==> config.mk <==
export PLATFORM = asap7
export DESIGN_NAME = serial_adder_ctrl_flat
export DESIGN_NICKNAME = d
export VERILOG_FILES = /design/src/rtl/serial_adder_ctrl_pkg.sv /design/src/rtl/serial_adder_ctrl_if.sv /design/src/rtl/serial_adder_ctrl_onebit_fa.sv /design/src/rtl/serial_adder_ctrl.sv /design/src/flat_wrapper.sv
export SDC_FILE = /design/constraint.sdc
export NUM_CORES = 1
export LEC_CHECK = 0
export ABC_AREA = 1
export BUFFER_PORTS_ARGS = -buffer_cell BUFx2_ASAP7_75t_R
export CORE_ASPECT_RATIO = 1.25
export CORE_MARGIN = 0.5
export CORE_UTILIZATION = 40
export CORNER = WC
export DETAILED_ROUTE_END_ITERATION = 6
export HOLD_SLACK_MARGIN = 2.0
export SYNTH_ARGS = -nofsm -noshare
export SYNTH_HDL_FRONTEND = slang
export SYNTH_SLANG_ARGS = --single-unit
==> constraint.sdc <==
# times in ps, capacitances in fF
create_clock -name clk -period 290 [get_ports clk]
set_input_delay 14.5 -clock clk [delete_from_list [all_inputs] [get_ports clk]]
set_output_delay 14.5 -clock clk [all_outputs]
set_load 1 [all_outputs]
==> src/rtl/serial_adder_ctrl_pkg.sv <==
// Shared definitions for the bit-serial adder/subtractor controller.
// FSM state encodings, state width and the counter-width helper.
package serial_add_pkg;

    localparam int ST_W = 2;

    typedef enum logic [ST_W-1:0] {
        ST_IDLE = 2'd0,
        ST_RUN  = 2'd1,
        ST_DONE = 2'd2
    } state_t;

    // Bit-counter width; a 1-bit counter is kept for the smallest legal width.
    function automatic int cnt_width(input int width);
        return (width <= 2) ? 1 : $clog2(width);
    endfunction

endpackage

==> src/rtl/serial_adder_ctrl_if.sv <==
// Operand/result handshake bundle for serial_adder_ctrl.
// master drives start/operands, slave returns busy/done/results.
interface serial_adder_ctrl_if #(
    parameter int WIDTH = 8
);
    logic             start;
    logic             sub;
    logic [WIDTH-1:0] a;
    logic [WIDTH-1:0] b;
    logic             cin;
    logic             busy;
    logic             done;
    logic [WIDTH-1:0] sum;
    logic             cout;
    logic             ovf;

    modport master (
        output start, sub, a, b, cin,
        input  busy, done, sum, cout, ovf
    );

    modport slave (
        input  start, sub, a, b, cin,
        output busy, done, sum, cout, ovf
    );
endinterface

==> src/rtl/serial_adder_ctrl_onebit_fa.sv <==
// One-bit full-adder cell: the single bit-slice stepped by the controller.
module onebit_fa (
    input  logic a,
    input  logic b,
    input  logic ci,
    output logic s,
    output logic co
);
    assign s  = a ^ b ^ ci;
    assign co = (a & b) | (ci & (a ^ b));
endmodule

==> src/rtl/serial_adder_ctrl.sv <==
// Bit-serial add/subtract sequencer: one bit per clock, LSB first, through onebit_fa.
// Optional signed-overflow flag built only when SERIAL_ADD_OVF_EN is defined.
module serial_adder_ctrl
    import serial_add_pkg::*;
#(
    parameter int WIDTH = 8
) (
    input  logic              clk,
    input  logic              rst_n,
    serial_adder_ctrl_if.slave bus
);

    localparam int CW = cnt_width(WIDTH);
    localparam logic [CW-1:0] LAST_CNT = CW'(WIDTH - 1);

    state_t state_reg;
    state_t state_next;

    logic [WIDTH-1:0] a_sh_reg;
    logic [WIDTH-1:0] b_sh_reg;
    logic [WIDTH-1:0] sum_sh_reg;
    logic [WIDTH-1:0] sum_reg;
    logic [CW-1:0]    cnt_reg;
    logic             carry_reg;
    logic             cout_reg;
    logic             ovf_bit;

    logic             load;
    logic             step;
    logic             last;
    logic             busy_c;
    logic             done_c;
    logic             fa_s;
    logic             fa_co;
    logic [WIDTH-1:0] sum_sh_next;

    onebit_fa u_fa (
        .a  (a_sh_reg[0]),
        .b  (b_sh_reg[0]),
        .ci (carry_reg),
        .s  (fa_s),
        .co (fa_co)
    );

    always_ff @(posedge clk) begin
        if (!rst_n) begin
            state_reg <= ST_IDLE;
        end else begin
            state_reg <= state_next;
        end
    end

    always_comb begin
        state_next = state_reg;
        load       = 1'b0;
        step       = 1'b0;
        last       = 1'b0;
        busy_c     = 1'b0;
        done_c     = 1'b0;
        case (state_reg)
            ST_IDLE: begin
                if (bus.start) begin
                    load       = 1'b1;
                    state_next = ST_RUN;
                end
            end
            ST_RUN: begin
                busy_c = 1'b1;
                step   = 1'b1;
                if (cnt_reg == LAST_CNT) begin
                    last       = 1'b1;
                    state_next = ST_DONE;
                end
            end
            ST_DONE: begin
                busy_c     = 1'b1;
                done_c     = 1'b1;
                state_next = ST_IDLE;
            end
            default: begin
                state_next = ST_IDLE;
            end
        endcase
    end

    // New sum bits enter at the MSB so the LSB-first stream lands in place.
    assign sum_sh_next = {fa_s, sum_sh_reg[WIDTH-1:1]};

    always_ff @(posedge clk) begin
        if (!rst_n) begin
            a_sh_reg   <= '0;
            b_sh_reg   <= '0;
            sum_sh_reg <= '0;
            sum_reg    <= '0;
            cnt_reg    <= '0;
            carry_reg  <= 1'b0;
            cout_reg   <= 1'b0;
        end else if (load) begin
            a_sh_reg   <= bus.a;
            b_sh_reg   <= bus.sub ? ~bus.b : bus.b;
            carry_reg  <= bus.sub ? 1'b1 : bus.cin;
            sum_sh_reg <= '0;
            cnt_reg    <= '0;
        end else if (step) begin
            a_sh_reg   <= a_sh_reg >> 1;
            b_sh_reg   <= b_sh_reg >> 1;
            sum_sh_reg <= sum_sh_next;
            carry_reg  <= fa_co;
            cnt_reg    <= cnt_reg + CW'(1);
            if (last) begin
                sum_reg  <= sum_sh_next;
                cout_reg <= fa_co;
            end
        end
    end

`ifdef SERIAL_ADD_OVF_EN
    logic ovf_reg;

    // During the last RUN step carry_reg is the carry into the MSB.
    always_ff @(posedge clk) begin
        if (!rst_n) begin
            ovf_reg <= 1'b0;
        end else if (step && last) begin
            ovf_reg <= carry_reg ^ fa_co;
        end
    end

    assign ovf_bit = ovf_reg;
`else
    assign ovf_bit = 1'b0;
`endif

    assign bus.busy = busy_c;
    assign bus.done = done_c;
    assign bus.sum  = sum_reg;
    assign bus.cout = cout_reg;
    assign bus.ovf  = ovf_bit;

endmodule

==> src/flat_wrapper.sv <==
// flat-port wrapper written by rule: the top's interface ports become plain ports
module serial_adder_ctrl_flat import serial_add_pkg::*;
#(
    parameter int WIDTH = 8
)
  (clk, rst_n, bus_start, bus_sub, bus_a, bus_b, bus_cin, bus_busy, bus_done, bus_sum, bus_cout, bus_ovf);
  serial_adder_ctrl_if #(.WIDTH(WIDTH)) bus_i ();
  input  logic clk;
  input  logic rst_n;
  input wire logic [$bits(bus_i.start)-1:0] bus_start;
  input wire logic [$bits(bus_i.sub)-1:0] bus_sub;
  input wire logic [$bits(bus_i.a)-1:0] bus_a;
  input wire logic [$bits(bus_i.b)-1:0] bus_b;
  input wire logic [$bits(bus_i.cin)-1:0] bus_cin;
  output wire logic [$bits(bus_i.busy)-1:0] bus_busy;
  output wire logic [$bits(bus_i.done)-1:0] bus_done;
  output wire logic [$bits(bus_i.sum)-1:0] bus_sum;
  output wire logic [$bits(bus_i.cout)-1:0] bus_cout;
  output wire logic [$bits(bus_i.ovf)-1:0] bus_ovf;
  assign bus_i.start = bus_start;
  assign bus_i.sub = bus_sub;
  assign bus_i.a = bus_a;
  assign bus_i.b = bus_b;
  assign bus_i.cin = bus_cin;
  assign bus_busy = bus_i.busy;
  assign bus_done = bus_i.done;
  assign bus_sum = bus_i.sum;
  assign bus_cout = bus_i.cout;
  assign bus_ovf = bus_i.ovf;
  serial_adder_ctrl #(.WIDTH(WIDTH)) u_core (.clk(clk), .rst_n(rst_n), .bus(bus_i));
endmodule
# Yosys cells after proc, flatten, opt, wreduce, memory -nomap -nowiden
# Index checks and enable logic that the tools add are counted.
# op_classes
n_reduce_logical,6
n_mux,18
n_addsub,1
bitwise,8
eq_ne,5
# op_table
op,count
$mux W8,5
$mux W1,10
$not A8 Y8,1
$mux W2,2
$pmux W2 S2,1
$reduce_or A2 Y1,2
$add A3 B1 Y3 const B,1
$eq A3 B3 Y1 const B,1
$reduce_and A3 Y1,1
$and A1 B1 Y1,2
$eq A2 B1 Y1 const B,1
$eq A2 B2 Y1 const B,1
$logic_not A2 Y1,1
$ne A2 B1 Y1 const B,1
$ne A2 B2 Y1 const B,1
$not A1 Y1,2
$reduce_and A2 Y1,1
$reduce_bool A2 Y1,1
$xor A1 B1 Y1,2
$or A1 B1 Y1,1
# word_totals
reg_bits,39
in_bits,21
wordCells,46

# Longest topological paths before layout
# depth
depth_word,5
ltp_mapped,6
mapped_depth_nobuf,5

# Hierarchy
# From an unflattened synthesis, not the netlist that was laid out.
# unflattened
hier_cells,238
hier_area_um2,32.615
# modules_own_cells
mod,n_inst,cells_per_inst,area_each_um2,seq_area_each_um2
serial_adder_ctrl,1,235,32.266,11.081
onebit_fa,1,3,0.350,0.000

# Least setup slack after synthesis
# OpenSTA, ideal clock, no wires.
# synth_timing
kind,reg2reg
startpoint,register u_core.state_reg[1]
endpoint,register u_core.b_sh_reg[1]
synth_period_minus_slack_ps,322.8
required_time_ps,260.1
arrival_ps,292.9
setup_ps,29.9
setup_slack_ps,-32.8
stages_incl_launch_ff,7
cell_sequence,DFFHQNx1 NAND2x2 NOR2x2 BUFx12f NAND2x1 NAND2x1 AOI21x1
# synth_between
elab_chain_len,3
word_cells_on_any_way,6
classes_between,eq/ne: 1; mux: 3; reduce/logical: 2
# synth_lines
item,line,rtl
"start, declared",serial_adder_ctrl.sv:16,state_t state_reg;
"start signal, assigned",serial_adder_ctrl.sv:49,state_reg <= state_next;
$eq A2 B1 Y1 / $logic_not A2 Y1 (equally long branches),serial_adder_ctrl.sv:60,case (state_reg)
$mux W1,serial_adder_ctrl.sv:60,
$reduce_bool A2 Y1 (no source line) / $mux W8 (equally long branches),--,
"end signal, assigned",serial_adder_ctrl.sv:100,b_sh_reg <= bus.sub ? ~bus.b : bus.b;
"end signal, assigned",serial_adder_ctrl.sv:106,b_sh_reg <= b_sh_reg >> 1;
"end, declared",serial_adder_ctrl.sv:20,logic [WIDTH-1:0] b_sh_reg;
# Parallel ways exist; a longest one is shown, timed or not.
# A chain may end at the register's enable or synchronous reset.

# Worst setup path in the final report
# layout_timing
startpoint,register u_core.state_reg[1]
endpoint,register u_core.b_sh_reg[6]
# The elaborated chain is that of the path after synthesis.

==> results.sh <==
export IMPL_status="complete, but fails checks"
export IMPL_violations="negative setup slack"
export IMPL_min_period_ps=329
export IMPL_drt_iter0_drc=15
export IMPL_dp_hpwl_um=343
export IMPL_die_width_um=8.86
export IMPL_io_buffers=31
export IMPL_yosys_top_cells_count="57 x NAND2x1, 38 x DFFHQNx1, 36 x INVx1"
export IMPL_synthCells=249
export IMPL_grt_pass1_vias=2098
export IMPL_min_period_over_period_pct=113
export IMPL_synth_most_common_cell="NAND2x1"
export IMPL_netlist_area_leader_share_pct=35.9
export IMPL_vias=2128
export IMPL_vias_per_cell=5.14
export IMPL_syn_area_um2=30.9
export IMPL_syn_area_per_cell_um2=0.124
export IMPL_fmax_ghz=3.04
export IMPL_syn_nets=271
export IMPL_ir_drop_mv=2.35
export IMPL_holdPathStages=4
export IMPL_synth_flop_cell="DFFHQNx1"
export IMPL_slew_headroom_pct=74.1
export IMPL_wl_um=509
export IMPL_rr_endpoint="u_core.b_sh_reg[6]"
export IMPL_clockBufferDepth=2
export IMPL_grt_pass1_wl_um=884
export IMPL_grt_max_degree=14
export IMPL_die_h_um=10.8
export IMPL_rows=36
export IMPL_cp_max_fo=5
export IMPL_arrival_ps=385
export IMPL_clk_latency_ps=80
export IMPL_synthArstFlopShare_pct=0
export IMPL_reg2reg_from="u_core.state_reg[1]"
export IMPL_wl_per_cell_um=1.23
export IMPL_cap_violations=0
export IMPL_rr_worst_depth=7
export IMPL_crit_family="flip-flops"
export IMPL_overflow=0
export IMPL_yosysTopAreaCell="DFFHQNx1"
export IMPL_leakagePower_uw=0.514
export IMPL_place_area_um2=36.9
export IMPL_clock_sinks=38
export IMPL_hp_class="input pin to flip-flop"
export IMPL_gp_congestion=0.520
export IMPL_whs_endpoint="u_core.a_sh_reg[2]"
export IMPL_num_antenna_cells=0
export IMPL_coreArea_um2=75.6
export IMPL_ff2ff_setup_slack_ps=-39
export IMPL_final_max_slew_violation_count=0
export IMPL_worstMarginPinSlew_ps=82.7
export IMPL_ys_seq_area_share_pct=35.9
export IMPL_instances_no_fill=414
export IMPL_initial_utilization_pct=40.9
export IMPL_rsz0062_at_grt="true"
export IMPL_skew_ps=8.67
export IMPL_whs_ps=8.87
export IMPL_drive_above_1_share_pct=45.3
export IMPL_die_area_um2=95.9
export IMPL_worstPathRequired_ps=346
export IMPL_firstDrtPassIters=2
export IMPL_cpMaxStageDelayCell="DFFHQNx2"
export IMPL_worstSetupPathType="flip-flop to flip-flop"
export IMPL_p_per_area_nw_per_um2=6520
export IMPL_track_usage_pct=7.32
export IMPL_setup_viol=40
export IMPL_cts_tree="done"
export IMPL_ys_warn_count=1
export IMPL_clockRootBuffer="BUFx2"
export IMPL_path_cells="BUFx6f -> NAND2x2 -> NOR2x2 -> BUFx6f -> NAND2x2 -> NAND2x1 -> AOI21x1"
export IMPL_clk_pin_slew_ps=57
export IMPL_final_antenna_net_count=0
export IMPL_fin_ws_ps=-38.9
export IMPL_design_area_um2=42.4
export IMPL_htree_levels=2
export IMPL_cts_made_buffers=5
export IMPL_route_detailed_drc=0
export IMPL_hold_viol=0
export IMPL_end_kind="flip-flop"
export IMPL_synth_area_leaders="DFFHQNx1 36%, NAND2x1 16%, AOI21x1 9.8%, OAI21x1 8.7%, NOR2x1 5.7%"
export IMPL_dp_cells=365
export IMPL_slowest_delay_ps=117
export IMPL_area_growth_pct=37.3
export IMPL_nets=363
export IMPL_total_power_uw=277
export IMPL_startpoint="u_core.state_reg[1]"
export IMPL_synth_seq_cells=38
export IMPL_io_pins=33
export IMPL_holdCritStartpoint="rst_n"
export IMPL_synth_cell_types=25
export IMPL_critPathLaunchType="flip-flop"
export IMPL_path_buf_inv=2
-- through the flow --
stage / TNS (ps) / worst slack, ps / util, %
global route: -1442 / -48.9 / 56.1
CTS: -942 / -38.3 / 54.1
floorplan: -410 / -29.0 / -
finish: -1042 / -38.9 / 56.1
global placement: -737 / -27.9 / 48.8
detailed placement: -776 / -30.7 / 48.8
-- worst max path at each step --
stage	depth (start not counted)	slack (ps)	endpoint
floorplan	6	-29	u_core.b_sh_reg[1]
global placement	7	-28	u_core.b_sh_reg[1]
detailed placement	7	-31	u_core.b_sh_reg[5]
CTS	7	-38	u_core.b_sh_reg[1]
global route	4	-49	bus_busy
finish	7	-39	u_core.b_sh_reg[6]
-- cells by family after synthesis --
family | count (synthesis) | share of synthesized area, %
XOR/XNOR | 8 | 4.15
other | 1 | 0.142
AND/OR/NAND/NOR | 88 | 26.2
adder cells (fa/ha/maj) | 1 | 0.661
AO/OA/AOI/OAI | 60 | 22.3
buffers and inverters | 53 | 10.7
flip-flops | 38 | 35.9
-- power by group --
group / internal [uW] / total (uW) / leakage [uW] / switching [uW]
registers: 128 / 131 / 0.101 / 3.30
logic: 37.3 / 77.0 / 0.402 / 39.4
clock network: 28.4 / 68.2 / 0.0104 / 39.8
total: 194 / 277 / 0.514 / 82.5
-- repair_timing --
| item | 4_1_cts | 5_1_grt |
|---|---|---|
| endpoints found under the setup margin | 39 | 40 |
| gates resized for setup | 30 | 21 |
| pin swaps | 14 | 9 |
| hold endpoints to repair | 16 | 3 |
| gates cloned | 2 | 2 |
| setup buffers | 11 | 4 |
| hold buffers | 20 | 3 |
-- per-layer routing --
layer	up-vias	routed length [um]	global-route usage [%]
M2	1115	201	14.5
M7	-	0	0
M6	0	0	0
M4	20	21	1.87
M5	0	11	2.19
M1	940	-	-
M3	53	275	16.6
-- cell usage in the layout, fill, tap and decap left out, types with 11 or more instances in the layout --
| cell type | instances |
|---|---|
| NAND2x1 | 43 |
| BUFx3 | 11 |
| OAI21x1 | 23 |
| INVx1 | 36 |
| AOI21x1 | 26 |
| NAND2x2 | 16 |
| BUFx2 | 69 |
| BUFx6f | 20 |
| NOR2x1 | 12 |
| DFFHQNx1 | 37 |
-- worst min-delay path, cell delays in order --
cell and delay [ps]:
BUFx2 23, BUFx2 30, INVx2 31, AOI21x1 20
-- layout make-up --
cell class,instances,area [um^2]
fill,426,33.2
sequential,38,11.1
timing repair buffer,98,8.89
tap,72,2.10
clock buffer,8,0.714
multi-input combinational,157,17.8
tie,1,0.0437
inverter,40,1.81
(Power assumes the default switching activity.)
